`src/rtl/flash_pkg.sv`:
```
// Shared state encoding and command constants for the flash command sequencer.
package flash_pkg;

  typedef enum logic [3:0] {
    ST_IDLE  = 4'd0,
    ST_U1    = 4'd1,
    ST_U2    = 4'd2,
    ST_PROG  = 4'd3,
    ST_E1    = 4'd4,
    ST_E2    = 4'd5,
    ST_E3    = 4'd6,
    ST_ERASE = 4'd7,
    ST_BUSY  = 4'd8
  } flash_state_e;

  localparam logic [7:0]  CMD_AA    = 8'hAA;
  localparam logic [7:0]  CMD_55    = 8'h55;
  localparam logic [7:0]  CMD_A0    = 8'hA0;
  localparam logic [7:0]  CMD_80    = 8'h80;
  localparam logic [7:0]  CMD_10    = 8'h10;
  localparam logic [7:0]  CMD_30    = 8'h30;
  localparam logic [7:0]  CMD_F0    = 8'hF0;
  localparam logic [10:0] ADDR_C555 = 11'h555;
  localparam logic [10:0] ADDR_C2AA = 11'h2AA;

  // A command word carries the command byte on both halves of the bus.
  function automatic logic cmd_is(input logic [15:0] data, input logic [7:0] cmd);
    return (data[15:8] == cmd) && (data[7:0] == cmd);
  endfunction

endpackage

```
`src/rtl/flash_busy_timer.sv`:
```
// 24-bit down-counter that times program/erase busy periods; done while it sits at zero.
module flash_busy_timer (
  input  logic        MB_CLK,
  input  logic        RESET,
  input  logic        i_load,
  input  logic [23:0] i_load_val,
  output logic [23:0] o_value,
  output logic        o_done
);

  logic [23:0] r_value;

  // Load on command, otherwise count down and hold at zero.
  always_ff @(posedge MB_CLK or negedge RESET) begin
    if (!RESET) begin
      r_value <= 24'd0;
    end else if (i_load) begin
      r_value <= i_load_val;
    end else if (r_value != 24'd0) begin
      r_value <= r_value - 24'd1;
    end else begin
      r_value <= r_value;
    end
  end

  assign o_value = r_value;
  assign o_done  = (r_value == 24'd0);

endmodule

```
`src/rtl/flash_cmd_sequencer.sv`:
```
// JEDEC-style unlock/command sequencer for a 68000 flash window with busy timing and DTACK wait states.
module flash_cmd_sequencer
  import flash_pkg::*;
#(
  parameter int unsigned PROG_CYCLES   = 512,
  parameter int unsigned SECTOR_CYCLES = 24'h6C3000,
  parameter int unsigned CHIP_CYCLES   = 24'hFFFFFF
) (
  input  logic        MB_CLK,
  input  logic        RESET,
  input  logic        CPU_AS,
  input  logic        RW,
  input  logic        UDS,
  input  logic        LDS,
  input  logic        FLASH_SEL,
  input  logic [10:0] ADDRESS_LOW,
  input  logic [15:0] DATA,
  output logic        FLASH_DTACK,
  output logic        BUSY,
  output logic        SEQ_ERR,
  output logic [3:0]  STATE
);

  localparam logic [23:0] PROG_LD   = 24'(PROG_CYCLES);
  localparam logic [23:0] SECTOR_LD = 24'(SECTOR_CYCLES);
  localparam logic [23:0] CHIP_LD   = 24'(CHIP_CYCLES);

  flash_state_e r_state;
  flash_state_e w_next;
  logic         r_armed;
  logic         r_seq_err;
  logic [1:0]   r_dtk_cnt;
  logic         r_dtk_low;
  logic         w_wr_qual;
  logic         w_wr_evt;
  logic         w_err;
  logic         w_busy;
  logic         w_tmr_load;
  logic [23:0]  w_tmr_val;
  logic [23:0]  w_tmr_value;
  logic         w_tmr_done;
  logic         w_at_555;
  logic         w_at_2aa;
  logic         w_unused_tmr;

  flash_busy_timer u_timer (
    .MB_CLK     (MB_CLK),
    .RESET      (RESET),
    .i_load     (w_tmr_load),
    .i_load_val (w_tmr_val),
    .o_value    (w_tmr_value),
    .o_done     (w_tmr_done)
  );

  assign w_unused_tmr = ^w_tmr_value;
  assign w_busy    = (r_state == ST_BUSY);
  assign w_wr_qual = !CPU_AS && !RW && !UDS && !LDS && FLASH_SEL;
  assign w_wr_evt  = w_wr_qual && !r_armed;
  assign w_at_555  = (ADDRESS_LOW == ADDR_C555);
  assign w_at_2aa  = (ADDRESS_LOW == ADDR_C2AA);

  // Arm flag: one write event per address-strobe assertion.
  always_ff @(posedge MB_CLK or negedge RESET) begin
    if (!RESET) begin
      r_armed <= 1'b0;
    end else if (CPU_AS) begin
      r_armed <= 1'b0;
    end else if (w_wr_qual) begin
      r_armed <= 1'b1;
    end else begin
      r_armed <= r_armed;
    end
  end

  // State and error-pulse registers.
  always_ff @(posedge MB_CLK or negedge RESET) begin
    if (!RESET) begin
      r_state   <= ST_IDLE;
      r_seq_err <= 1'b0;
    end else begin
      r_state   <= w_next;
      r_seq_err <= w_err;
    end
  end

  // Next-state decode; F0 resets the sequence from any non-busy state.
  always_comb begin
    w_next     = r_state;
    w_err      = 1'b0;
    w_tmr_load = 1'b0;
    w_tmr_val  = 24'd0;
    if (r_state == ST_BUSY) begin
      if (w_tmr_done) begin
        w_next = ST_IDLE;
      end else begin
        w_next = ST_BUSY;
      end
    end else if (w_wr_evt) begin
      if (cmd_is(DATA, CMD_F0)) begin
        w_next = ST_IDLE;
      end else begin
        case (r_state)
          ST_IDLE: begin
            if (cmd_is(DATA, CMD_AA) && w_at_555) w_next = ST_U1;
            else                                  w_next = ST_IDLE;
          end
          ST_U1: begin
            if (cmd_is(DATA, CMD_55) && w_at_2aa) begin
              w_next = ST_U2;
            end else begin
              w_next = ST_IDLE;
              w_err  = 1'b1;
            end
          end
          ST_U2: begin
            if (cmd_is(DATA, CMD_A0) && w_at_555) begin
              w_next = ST_PROG;
            end else if (cmd_is(DATA, CMD_80) && w_at_555) begin
              w_next = ST_E1;
            end else begin
              w_next = ST_IDLE;
              w_err  = 1'b1;
            end
          end
          ST_E1: begin
            if (cmd_is(DATA, CMD_AA) && w_at_555) begin
              w_next = ST_E2;
            end else begin
              w_next = ST_IDLE;
              w_err  = 1'b1;
            end
          end
          ST_E2: begin
            if (cmd_is(DATA, CMD_55) && w_at_2aa) begin
              w_next = ST_E3;
            end else begin
              w_next = ST_IDLE;
              w_err  = 1'b1;
            end
          end
          ST_E3: begin
            if (cmd_is(DATA, CMD_10) && w_at_555) begin
              w_next     = ST_BUSY;
              w_tmr_load = 1'b1;
              w_tmr_val  = CHIP_LD;
            end else if (cmd_is(DATA, CMD_30)) begin
              w_next     = ST_BUSY;
              w_tmr_load = 1'b1;
              w_tmr_val  = SECTOR_LD;
            end else begin
              w_next = ST_IDLE;
              w_err  = 1'b1;
            end
          end
          ST_PROG: begin
            w_next     = ST_BUSY;
            w_tmr_load = 1'b1;
            w_tmr_val  = PROG_LD;
          end
          default: begin
            w_next = ST_IDLE;
          end
        endcase
      end
    end else begin
      w_next = r_state;
    end
  end

  // DTACK delay: acknowledge from the second edge of the cycle, held off while busy.
  always_ff @(posedge MB_CLK or negedge RESET) begin
    if (!RESET) begin
      r_dtk_cnt <= 2'd0;
      r_dtk_low <= 1'b0;
    end else if (CPU_AS || !FLASH_SEL) begin
      r_dtk_cnt <= 2'd0;
      r_dtk_low <= 1'b0;
    end else begin
      if (r_dtk_cnt != 2'd2) r_dtk_cnt <= r_dtk_cnt + 2'd1;
      else                   r_dtk_cnt <= r_dtk_cnt;
      if (r_dtk_cnt != 2'd0 && !w_busy) r_dtk_low <= 1'b1;
      else                              r_dtk_low <= r_dtk_low;
    end
  end

  assign FLASH_DTACK = CPU_AS || !FLASH_SEL || !r_dtk_low;
  assign BUSY        = w_busy;
  assign SEQ_ERR     = r_seq_err;
  assign STATE       = r_state;

endmodule

```
`config.mk`:
```
export PLATFORM = ihp-sg13g2
export DESIGN_NAME = flash_cmd_sequencer
export DESIGN_NICKNAME = d
export VERILOG_FILES = /design/src/rtl/flash_pkg.sv /design/src/rtl/flash_busy_timer.sv /design/src/rtl/flash_cmd_sequencer.sv
export SDC_FILE = /design/constraint.sdc
export NUM_CORES = 1
export LEC_CHECK = 0
export BUFFER_PORTS_ARGS = -buffer_cell sg13g2_buf_2
export CAP_MARGIN = 20
export CORE_MARGIN = 35
export CORE_UTILIZATION = 46
export DETAILED_ROUTE_END_ITERATION = 8
export GPL_ROUTABILITY_DRIVEN = 0
export PLACE_DENSITY_LB_ADDON = 0.05
export SLEW_MARGIN = 10
export SYNTH_ARGS = -nofsm -noshare
export SYNTH_HDL_FRONTEND = slang
export SYNTH_SLANG_ARGS = --single-unit
```
`constraint.sdc`:
```
create_clock -name MB_CLK -period 2.3 [get_ports MB_CLK]
set_clock_uncertainty 0.05 [all_clocks]
set_input_delay 0.345 -clock MB_CLK [delete_from_list [all_inputs] [get_ports MB_CLK]]
set_output_delay 0.345 -clock MB_CLK [all_outputs]
set_load 0.01 [all_outputs]
```
=== Word level (Yosys, flattened, before mapping) ===
Cells that the tools add are included.

* Add/sub/neg operators: 2
* Equal/unequal tests: 24
* Mux-type cells: 43
* Reduce and logical (&&, ||, !) cells: 38

{| class="wikitable"
|+ Operators by type and width
! operator !! count
|-
| $mux W24 || 6
|-
| $eq A8 B8 Y1 const B || 8
|-
| $pmux W24 S2 || 1
|-
| $pmux W4 S7 || 1
|-
| $logic_not A24 Y1 || 1
|-
| $mux W4 || 6
|-
| $reduce_bool A24 Y1 || 1
|-
| $sub A24 B1 Y24 const B || 1
|-
| $mux W23 || 1
|-
| $mux W1 || 19
|-
| $logic_and A1 B1 Y1 || 18
|-
| $eq A8 B5 Y1 const B || 2
|-
| $eq A8 B6 Y1 const B || 2
|-
| $eq A8 B7 Y1 const B || 2
|-
| $eq A4 B3 Y1 const B || 3
|-
| $mux W3 || 4
|-
| $reduce_bool A2 Y1 || 6
|-
| $eq A11 B10 Y1 const B || 1
|-
| $eq A11 B11 Y1 const B || 1
|-
| $eq A4 B2 Y1 const B || 2
|-
| $logic_not A1 Y1 || 8
|-
| $mux W2 || 3
|-
| $eq A4 B1 Y1 const B || 1
|-
| $eq A4 B4 Y1 const B || 1
|-
| 7 further kinds || 8
|}

* Register bits after elaboration: 33
* Input port bits: 34
* Output and inout port bits: 7
* Logic and storage cells: 113

=== Depth between registers and ports, before layout ===
Gate-level depths: netlist (run 1).

* Depth in word-level cells: 9
* Gate-level depth with buffers: 8
* Gate-level depth less buffers: 6

=== Cells and area by module ===
Synthesis (run 1) repeated with hierarchy kept, for this count alone.

* Cell total of the unflattened synthesis: 254
* Area total of the unflattened synthesis: 3831.9 um^2

{| class="wikitable"
|+ Modules (own cells, without submodules)
! module !! instances !! cells an instance !! area each (um^2) !! sequential area each (um^2)
|-
| flash_busy_timer || 1 || 152 || 2471.1 || 1175.7
|-
| flash_cmd_sequencer || 1 || 102 || 1360.8 || 440.9
|}

=== Worst setup path before layout (run 1) ===
OpenSTA, ideal clock, no wires.

* Kind: input port to flip-flop
* Start point: input port DATA[6]
* End point: register u_timer.r_value[8], in the netlist u_timer.o_value[8]
* Library setup time: 0.126 ns
* Data arrival time: 1.266 ns
* Required time: 2.124 ns
* Path slack: 0.858 ns
* Stages on the path: 8
* Buffers on the path: 2
* Cell sequence: nor4_1 nand4_1 o21ai_1 nand3_1 buf_1 nor2b_2 buf_8 a21oi_1

* Word-level cells in the longest chain between the ends: 9
* Elaborated cells on any way between the ends: 20
* Those cells by class: eq/ne: 3; mux: 12; reduce/logical: 5

{| class="wikitable"
|+ RTL lines
! what !! line !! source
|-
| start, declared || flash_cmd_sequencer.sv:17 || <nowiki>input logic [15:0] DATA,</nowiki>
|-
| $eq A8 B6 Y1 / $eq A8 B5 Y1 (equally long branches) || flash_pkg.sv:28 || <nowiki>return (data[15:8] == cmd) && (data[7:0] == cmd);</nowiki>
|-
| $logic_and A1 B1 Y1 || flash_pkg.sv:28 ||
|-
| $mux W1 / $logic_and A1 B1 Y1 (equally long branches) || flash_cmd_sequencer.sv:146, flash_cmd_sequencer.sv:142 ||
|-
| $mux W1 / $mux W24 (equally long branches) || flash_cmd_sequencer.sv:142 || <nowiki>if (cmd_is(DATA, CMD_10) && w_at_555) begin</nowiki>
|-
| $pmux W1 S2 / $pmux W24 S2 (equally long branches) || flash_cmd_sequencer.sv:102 || <nowiki>case (r_state)</nowiki>
|-
| $mux W1 / $mux W24 (equally long branches) || flash_cmd_sequencer.sv:99 || <nowiki>if (cmd_is(DATA, CMD_F0)) begin</nowiki>
|-
| $mux W1 / $mux W24 (equally long branches) || flash_cmd_sequencer.sv:98 || <nowiki>end else if (w_wr_evt) begin</nowiki>
|-
| $mux W1 / $mux W24 (equally long branches) || flash_cmd_sequencer.sv:92 || <nowiki>if (r_state == ST_BUSY) begin</nowiki>
|-
| $mux W24 / $reduce_bool A2 Y1 (equally long branches) || -- ||
|-
| end signal, assigned || flash_busy_timer.sv:18 || <nowiki>r_value <= i_load_val;</nowiki>
|-
| end signal, assigned || flash_busy_timer.sv:20 || <nowiki>r_value <= r_value - 24'd1;</nowiki>
|-
| end signal, assigned || flash_busy_timer.sv:22 || <nowiki>r_value <= r_value;</nowiki>
|-
| end, declared || flash_busy_timer.sv:11 || <nowiki>logic [23:0] r_value;</nowiki>
|}

Several ways; a longest one is shown, not always the timed one.
A chain may end at the register's enable or synchronous reset.

=== Worst setup path in the final report (run 1) ===
* Start point: input port DATA[0]
* End point: register u_timer.r_value[2], in the netlist u_timer.o_value[2]

The elaborated chain is that of the path after synthesis.

==> metrics.csv, run 1 <==
stage,metric,value,unit
yosys,Post-Syn Area,0.003716,mm2
timing,pins over their fanout limit,0,
detailed_routing,Metal2 Routed Length,4.328,mm
finish,Layout Nets,338,
yosys,Synth cell types,31,
die,# rows,23,
grt,Total GRT Usage,4.017,%
grt,initial antenna violation count,0,
detailed_routing,drt total wl,7.363,mm
detailed_routing,DR vias,1872,
worst_setup_path,arrival time at the worst endpoint,1760,ps
finish,n_diodes,0,
detailed_routing,Wirelength per Cell,23.83,um
timing,transition time of the tightest slew-check pin,355.3,ps
worst_setup_path,critical-path maximum fanout,8,
grt,GR Metal4 Demand/Resource,0,%
grt,global-route wire length before repair,11.69,mm
die,Core Region,0.007804,mm2
worst_setup_path,Crit Path Category,input port to flop,
place,Port Buffers,40,
yosys,"Seq/Total Area, Yosys",43.51,%
grt,largest net degree at the start of global routing,9,
yosys,Mapped Avg Cell Area,14.92,um2
die,die extent in y,159.9,um
worst_setup_path,flop2flop setup slack,620,ps
clock_tree,CTS clock-pin slew for the worst setup and hold paths,40,ps
detailed_routing,routed wl Metal4,77,um
detailed_routing,Final ANT Viol Nets,0,
detailed_routing,Initial DRT Pass Iterations,4,
die,die width,159.9,um
die,initial core utilization,47.62,%
place,Detailed Place HPWL,6.088,mm
run,total of max-cap violations,0,
status,status,completed,
clock_tree,CTS Root Buffer Type,buf_4,
clock_tree,# hold bufs at CTS,0,
power_and_ir_drop,Worst VDD drop,3.305,mV
finish,share of post-route cells with drive strength above 1,18.12,%
yosys,top_reg_cell synth,dfrbpq_1,
detailed_routing,vias per inst,6.058,
place,post-place setup slack,362.4,ps
timing,final setup TNS,0,ps
power_and_ir_drop,Power per Cell Area,442.9,mW/mm2
timing,RSZ-0062 raised after global routing,no,
grt,vias in the first global route,1948,
clock_tree,clock sink count,33,
yosys,register bit total from synthesis,33,
timing,worst setup margin,579.3,ps
worst_setup_path,required time of the critical path,2340,ps
worst_setup_path,Setup crit end kind,flop,
grt,grt Metal3 use,6.101,%
clock_tree,CTS max path bufs,2,
yosys,Ys Warns,1,
worst_setup_path,FF-to-FF Start,u_timer.o_value[8],
grt,Metal2 Use GR,10.41,%
timing,final hold vios,0,
clock_tree,CTS tree,done,
clock_tree,H-tree levels,3,
worst_setup_path,crit path launch type,input port,
yosys,syn_nets,283,
timing,endpoints failing setup,0,
detailed_routing,routed wl Metal3,2.958,mm
timing,Final Max Tran Viols,0,
detailed_routing,DR iter-0 viols,86,
yosys,Post-Synthesis Cells,249,
timing,slew margin rel.,85.83,%
timing,minimum clock period after layout,1721,ps
detailed_routing,Residual DRC,0,
finish,area delta synth->final,14.01,%
power_and_ir_drop,P_leak,239.5,nW
timing,Achievable Freq,581.1,MHz
clock_tree,CTS Buf Count,9,
clock_tree,worst-skew pair later-pin latency,220,ps
clock_tree,Post-CTS Setup Bufs,0,
die,Well Taps,0,
grt,GRT overflow,0,
min_path,hold wc startpoint,CPU_AS,
worst_setup_path,CP startpoint,DATA[0],
clock_tree,CTS resizes,0,
die,full die area,0.02556,mm2
min_path,Hold WC Path Type,input port to flop,
grt,GR peak layer,Metal2,
timing,period utilization,74.81,%
die,Ports,41,
==> state kept, by name, summed over array words and instances, names as in the netlist <==
signal / cells
SEQ_ERR: 1
r_armed: 1
STATE: 4
r_dtk_low: 1
u_timer.o_value: 24
r_dtk_cnt: 2
==> cells in the final DEF (no fill, tap or decap) <==
cell and count:
xor2_1 6, nand2b_1 7, buf_4 9, a21oi_1 32, and3_1 1, and2_1 7, o21ai_1 20, nor4_1 6
mux2_1 1, nand2_2 1, nor2_1 19, or3_1 2, buf_2 40, dfrbpq_1 33, nand2_1 30, nand3b_1 2
nor4_2 3, nor2b_1 13, or2_1 3, nor3_2 2, or4_1 1, and4_1 7, inv_1 12, xnor2_1 6
buf_1 12, nand4_1 4, a21o_1 2, nor3_1 15, nor2b_2 1, nand3_1 11, a22oi_1 1
==> power breakdown <==
group	switching (mW)	internal, mW	total (mW)
Sequential	0.0994	1.05	1.15
Combinational	0.215	0.228	0.443
Clock	0.135	0.152	0.287
Total	0.449	1.43	1.88
==> per-layer routing <==
metal | up-vias | part of all wire, %
Metal2 | 832 | 59
Metal3 | 18 | 40
Metal5 | - | 0
Metal4 | 0 | 1.0
Metal1 | 1022 | -
==> cell usage after synthesis, types with 7 or more instances <==
cell type  count  area (um2)
nor2b_1       13       117.9
a21oi_1       32       290.3
nor3_1        15       136.1
nor2_1        19       137.9
and4_1         7       101.6
nand2_1       30       217.7
and2_1         7       63.50
dfrbpq_1      33        1617
nand3_1       11       99.79
nand2b_1       7       63.50
o21ai_1       20       181.4
==> final cells by class <==
class / instances / area, um2
clock buffers: 9 / 130.6
clock inverters: 7 / 38.10
fillers: 462 / 3567
inverters: 5 / 27.22
multi-input cells: 203 / 1974
flip-flops and latches: 33 / 1617
repair buffers: 52 / 450.0
==> critical path, stage by stage <==
cell and delay (ps):
buf_2 70, nor4_2 230, nand4_1 230, o21ai_1 140, nand3_1 290, nor2b_2 200
buf_1 150, a21oi_1 100
==> per-stage QoR <==
| step | power [mW] | cells | area (um2) | hold slack (ps) | utilization, % |
|---|---|---|---|---|---|
| 5_1_grt | 1.987 | 309 | 4237 | 195.4 | 54.29 |
| 2_1_floorplan | 1.469 | 249 | 3716 | 208.3 | - |
| 4_1_cts | 1.891 | 309 | 4237 | 194.7 | 54.29 |
| 3_3_place_gp | 1.598 | 293 | 4068 | 224.4 | 52.13 |
| 6_report | 1.876 | 309 | 4237 | 204.1 | 54.29 |
| 3_5_place_dp | 1.599 | 293 | 4068 | 232.1 | 52.13 |
==> logic make-up after synthesis <==
kind of cell | share of synthesized area (%)
simple gates | 34.28
compound gates | 13.67
flops | 43.51
buf+inv | 3.369
xor+xnor | 4.688
mux | 0.4883
==> final timing paths <==
path | end | cells past startpoint
worst min-delay path | r_armed | 2
worst min register to register | r_armed | 2
max in group asynchronous | u_timer.o_value[2] | 3
worst max-delay path | u_timer.o_value[2] | 8
min in group asynchronous | r_dtk_low | 1
worst max register to register | u_timer.o_value[2] | 7
Note: power is estimated with default switching activity, not from simulation.
==> run 2, diff against run 1 <==
clock period = 1.4 ns   (was 2.3 ns; I/O delays follow)
==> run 2 against run 1 <==
Effect of this change:
- utilization increased by 8.1 points
- sequential cell count is the same
- cell count is 20% higher
- cell area increased by 15%
- highest routed layer is now Metal5
==> metrics.csv, run 2 (synthesis gave the netlist of run 1 again) <==
stage,metric,value,unit,change
die,# rows,23,,unchanged
clock_tree,# hold bufs at CTS,0,,unchanged
clock_tree,clock sink count,33,,unchanged
grt,Total GRT Usage,4.263,%,was 4.017%
die,full die area,0.02556,mm2,unchanged
clock_tree,worst-skew pair later-pin latency,220,ps,about the same
timing,endpoints failing setup,0,,unchanged
clock_tree,CTS Root Buffer Type,buf_4,,unchanged
detailed_routing,DR vias,2068,,"was 1,872"
worst_setup_path,Setup crit end kind,flop,,unchanged
detailed_routing,drt total wl,8.138,mm,was 7.363 mm
grt,largest net degree at the start of global routing,9,,unchanged
finish,Layout Nets,399,,was 338
finish,layout filler cell count,440,,was 462
die,die width,159.9,um,unchanged
detailed_routing,vias per inst,5.589,,was 6.058
power_and_ir_drop,Final Power,3.194,mW,was 1.876 mW
worst_setup_path,critical path's top delay family,simple AND/OR/NAND/NOR gates,,unchanged
clock_tree,CTS clock-pin slew for the worst setup and hold paths,40,ps,about the same
min_path,Hold WC Path Type,input port to flop,,unchanged
worst_setup_path,slowest CP cell,or4_1,,was nand3_1
detailed_routing,DR iter-0 viols,104,,was 86
clock_tree,CTS max path bufs,2,,unchanged
worst_setup_path,arrival time at the worst endpoint,1400,ps,was 1760 ps
timing,Achievable Freq,741.2,MHz,
timing,period utilization,96.37,%,
die,die extent in y,159.9,um,unchanged
detailed_routing,Residual DRC,0,,unchanged
grt,vias in the first global route,2056,,"was 1,948"
finish,n_diodes,0,,unchanged
die,Core Region,0.007804,mm2,unchanged
worst_setup_path,"Largest stage delay, worst path",220,ps,was 290 ps
timing,pins over their fanout limit,0,,unchanged
status,status,completed,,unchanged
clock_tree,CTS tree,done,,unchanged
power_and_ir_drop,Power per Cell Area,656.4,mW/mm2,was 442.9 mW/mm2
power_and_ir_drop,P_leak,206.1,nW,was 239.5 nW
grt,initial antenna violation count,0,,unchanged
detailed_routing,Initial DRT Pass Iterations,4,,unchanged
worst_setup_path,crit-path cells,"or4_1, or3_1, nor4_2, nand2_2, nor2b_2, buf_8, buf_1, a21oi_1",,"was buf_2, nor4_2, nand4_1, o21ai_1, nand3_1, nor2b_2, buf_1, a21oi_1"
detailed_routing,Wirelength per Cell,21.99,um,was 23.83 um
worst_setup_path,required time of the critical path,1450,ps,was 2340 ps
finish,most frequent cells in the layout,"57 x buf_1, 44 x buf_2, 33 x dfrbpq_1",,"was 40 x buf_2, 33 x dfrbpq_1, 32 x a21oi_1"
finish,area delta synth->final,30.96,%,was 14.01%
finish,number of flip-flops in the largest register,24,,unchanged
die,Ports,41,,unchanged
timing,hold slack final,67.08,ps,was 204.1 ps
timing,final hold vios,0,,unchanged
worst_setup_path,Crit Path Category,flop to flop,,was input port to flop
timing,minimum clock period after layout,1349,ps,
clock_tree,CTS Buf Count,9,,unchanged
worst_setup_path,critical-path maximum fanout,6,,was 8
detailed_routing,Final ANT Viol Nets,0,,unchanged
finish,share of post-route cells with drive strength above 1,21.35,%,was 18.12%
finish,"most common cell after layout, fill and taps aside",buf_1,,was buf_2
worst_setup_path,crit path launch type,flop,,was input port
grt,global-route wire length before repair,12.55,mm,was 11.69 mm
timing,slew margin rel.,90.34,%,was 85.83%
place,Detailed Place HPWL,6.647,mm,was 6.088 mm
run,total of max-cap violations,0,,unchanged
grt,GRT overflow,0,,unchanged
die,initial core utilization,47.62,%,unchanged
timing,transition time of the tightest slew-check pin,242.3,ps,was 355.3 ps
die,Well Taps,0,,unchanged
worst_setup_path,buffers plus inverters on the worst setup path,2,,unchanged
power_and_ir_drop,Worst VDD drop,5.676,mV,was 3.305 mV
clock_tree,H-tree levels,3,,unchanged
place,Port Buffers,40,,unchanged
timing,final setup TNS,0,ps,unchanged
timing,Final Max Tran Viols,0,,unchanged
-- run 2: worst register-to-register path: cells and delay by family (launching register included) --
kind / cells / stage delay (ps)
simple gates: 5 / 760
buf+inv: 2 / 200
compound gates: 1 / 40
flops: 1 / 180
-- run 2: timing repair --
item / 4_1_cts / 5_1_grt
endpoints found under the setup margin: 0 / 22
gates resized for setup: 0 / 11
setup buffers: 0 / 4
-- run 2: where the power goes --
part / internal [mW] / switching, mW
sequential: 1.72 / 0.163
clock: 0.250 / 0.235
combinational: 0.424 / 0.400
-- run 2: through the flow --
stage,instances,util [%],cell area [um2],setup WS (ps)
floorplan,249,-,3716,72.76
global placement,350,58.43,4560,-59.28
detailed placement,350,58.43,4560,-108.2
CTS,366,60.59,4728,31.71
global route,370,62.36,4866,-21.10
finish,370,62.36,4866,50.87
-- run 2: cell type report --
cell class	instances	area [um2]	share of cell area [%]
multi-input cells	203	2021	41.54
repair buffers	113	1032	21.22
clock inverters	7	38.10	0.7830
inverters	5	27.22	0.5593
clock buffers	9	130.6	2.685
flip-flops and latches	33	1617	33.22
-- run 2: path summary, 6_finish.rpt --
kind | start | end | slack [ps] | cells after the start
min in group asynchronous | RESET | u_timer.o_value[23] | 170 | 1
max in group asynchronous | RESET | u_timer.o_value[16] | 820 | 2
hold reg to reg | r_armed | r_armed | 230 | 2
hold / removal | CPU_AS | r_armed | 70 | 2
setup / recovery | u_timer.o_value[3] | u_timer.o_value[1] | 50 | 8
setup reg to reg | u_timer.o_value[3] | u_timer.o_value[1] | 50 | 8
-- run 2: routing by layer --
metal | vias up | wire length [um] | track usage (%)
Metal5 | - | 5 | 0
Metal4 | 2 | 58 | 0
Metal3 | 17 | 3154 | 6.128
Metal2 | 907 | 4919 | 11.49
Metal1 | 1142 | - | -
==> run 3, diff against run 2 <==
clock period = 1.7 ns   (was 1.4 ns; I/O delays follow)
==> run 3 against run 2 <==
Effect of this change:
- clock power shrank 19%
- non-clock buffer count shrank 47
- first-iteration DRC count shrank 26%
- combinational power shrank 25%
- highest routed layer is now Metal4
- sequential cell count is the same
- sequential power shrank 18%
- worst setup slack gained 160 ps
- via count shrank 8.9%
- clock-buffer cell count is the same
- cell count shrank 13%
- cell area shrank 11%
- hold slack gained 45 ps
==> metrics.csv, run 3 (synthesis gave the netlist of run 1 again) <==
stage,metric,value,unit,change
place,Inst Count DP,307,,was 350
worst_setup_path,critical path depth in cells,8,,unchanged
grt,GRT overflow,0,,unchanged
finish,number of flip-flops in the largest register,24,,unchanged
timing,final hold vios,0,,unchanged
timing,slew margin rel.,90.20,%,was 90.34%
die,die extent in y,159.9,um,unchanged
finish,"most common cell after layout, fill and taps aside",buf_2,,was buf_1
worst_setup_path,critical path's top delay family,simple AND/OR/NAND/NOR gates,,unchanged
worst_setup_path,slowest CP cell,or4_1,,unchanged
worst_setup_path,CP endpoint,u_timer.o_value[10],,was u_timer.o_value[1]
worst_setup_path,crit path launch type,flop,,unchanged
detailed_routing,drt total wl,7.717,mm,was 8.138 mm
worst_setup_path,critical-path maximum fanout,8,,was 6
finish,Layout Nets,352,,was 399
detailed_routing,Wirelength per Cell,23.89,um,was 21.99 um
clock_tree,clock sink count,33,,unchanged
worst_setup_path,FF-to-FF Start,u_timer.o_value[3],,unchanged
worst_setup_path,"Largest stage delay, worst path",230,ps,was 220 ps
place,Detailed Place HPWL,6.374,mm,was 6.647 mm
clock_tree,CTS clock-pin slew for the worst setup and hold paths,40,ps,about the same
finish,Final Non-Filler Cells,323,,was 370
detailed_routing,DR vias,1883,,"was 2,068"
finish,Final Util,55.62,%,was 62.36%
place,post-place setup slack,66.37,ps,was -108.2 ps
worst_setup_path,flop2flop setup slack,210,ps,was 50 ps
die,# rows,23,,unchanged
power_and_ir_drop,Power per Cell Area,590.5,mW/mm2,was 656.4 mW/mm2
timing,transition time of the tightest slew-check pin,245.7,ps,was 242.3 ps
clock_tree,CTS Root Buffer Type,buf_4,,unchanged
power_and_ir_drop,P_leak,233.2,nW,was 206.1 nW
timing,worst setup margin,207.1,ps,was 50.87 ps
finish,share of post-route cells with drive strength above 1,17.65,%,was 21.35%
power_and_ir_drop,Worst VDD drop,6.120,mV,was 5.676 mV
worst_setup_path,arrival time at the worst endpoint,1540,ps,was 1400 ps
clock_tree,CTS Buf Count,9,,unchanged
worst_setup_path,Setup crit end kind,flop,,unchanged
clock_tree,CTS resizes,0,,unchanged
die,die width,159.9,um,unchanged
grt,global-route wire length before repair,11.91,mm,was 12.55 mm
die,full die area,0.02556,mm2,unchanged
clock_tree,H-tree levels,3,,unchanged
timing,Achievable Freq,669.9,MHz,was 741.2 MHz
finish,register area,0.001617,mm2,unchanged
timing,minimum clock period after layout,1493,ps,was 1349 ps
worst_setup_path,buffers plus inverters on the worst setup path,2,,unchanged
finish,most frequent cells in the layout,"41 x buf_2, 33 x dfrbpq_1, 32 x a21oi_1",,"was 57 x buf_1, 44 x buf_2, 33 x dfrbpq_1"
place,Port Buffers,40,,unchanged
finish,layout filler cell count,455,,was 440
clock_tree,CTS max path bufs,2,,unchanged
worst_setup_path,r2r worst-path depth,8,,unchanged
grt,Total GRT Usage,4.081,%,was 4.263%
grt,initial antenna violation count,0,,unchanged
die,initial core utilization,47.62,%,unchanged
grt,vias in the first global route,1886,,"was 2,056"
finish,n_diodes,0,,unchanged
clock_tree,worst-skew pair later-pin latency,220,ps,about the same
run,total of max-cap violations,0,,unchanged
clock_tree,# hold bufs at CTS,0,,unchanged
timing,endpoints failing setup,0,,unchanged
timing,RSZ-0062 raised after global routing,no,,
detailed_routing,Residual DRC,0,,unchanged
worst_setup_path,"most used cell, CP",buf_1,,
detailed_routing,Initial DRT Pass Iterations,4,,unchanged
timing,final setup TNS,0,ps,unchanged
status,status,completed,,unchanged
die,Core Region,0.007804,mm2,unchanged
clock_tree,CTS tree,done,,unchanged
min_path,Hold WC Path Type,input port to flop,,unchanged
clock_tree,Post-CTS Setup Bufs,0,,unchanged
die,Ports,41,,unchanged
detailed_routing,DR iter-0 viols,77,,was 104
timing,pins over their fanout limit,0,,unchanged
worst_setup_path,crit-path cells,"or4_1, or3_1, buf_1, buf_1, nor3_1, xor2_1, nand2_1, a21oi_1",,"was or4_1, or3_1, nor4_2, nand2_2, nor2b_2, buf_8, buf_1, a21oi_1"
min_path,worst hold stages,2,,unchanged
die,Well Taps,0,,unchanged
worst_setup_path,CP startpoint,u_timer.o_value[3],,unchanged
timing,period utilization,87.82,%,was 96.37%
detailed_routing,Final ANT Viol Nets,0,,unchanged
timing,Final Max Tran Viols,0,,unchanged
worst_setup_path,Crit Path Category,flop to flop,,unchanged
finish,area delta synth->final,16.80,%,was 30.96%
finish,multi-input logic area,0.001974,mm2,was 0.002021 mm2
power_and_ir_drop,Final Power,2.563,mW,was 3.194 mW
worst_setup_path,Critical R2R Capture,u_timer.o_value[10],,was u_timer.o_value[1]
grt,largest net degree at the start of global routing,9,,unchanged
detailed_routing,vias per inst,5.830,,was 5.589
worst_setup_path,required time of the critical path,1750,ps,was 1450 ps
-- run 3: changes by cell type in the layout (fill, tap and decap cells not counted), sizes merged --
cell / delta
buf: -47
-- run 3: metrics by stage --
stage / hold slack (ps) / cell area, um2
CTS: 100.5 / 4340
floorplan: 208.3 / 3716
finish: 112.4 / 4340
detailed placement: 231.3 / 4171
global route: 96.92 / 4340
global placement: 223.5 / 4171
-- run 3: final cells by class --
class                      instances  share of cell area [%]
clock buffer                       9                   3.010
clock inverter                     7                  0.8779
inverter                           5                  0.6271
multi-input combinational        203                   45.49
sequential                        33                   37.25
timing repair buffer              66                   12.75
-- run 3: worst min path at each step --
| stage | startpoint | end | slack [ps] |
|---|---|---|---|
| after floorplan | r_armed | r_armed | 210 |
| after global placement | r_armed | r_armed | 220 |
| after detailed placement | r_armed | r_armed | 230 |
| after CTS | CPU_AS | r_armed | 100 |
| after global routing | CPU_AS | r_armed | 100 |
| final | CPU_AS | r_armed | 110 |
-- run 3: report_power, final --
| part | switching [mW] | total (mW) | internal, mW |
|---|---|---|---|
| clock | 0.188 | 0.394 | 0.206 |
| combinational | 0.299 | 0.618 | 0.319 |
| sequential | 0.134 | 1.55 | 1.42 |
| total | 0.620 | 2.56 | 1.94 |
-- run 3: per-layer routing --
metal	GRT usage (%)	routed length, um
Metal5	0	0
Metal2	11.07	4712
Metal4	0	50
Metal3	5.818	2954
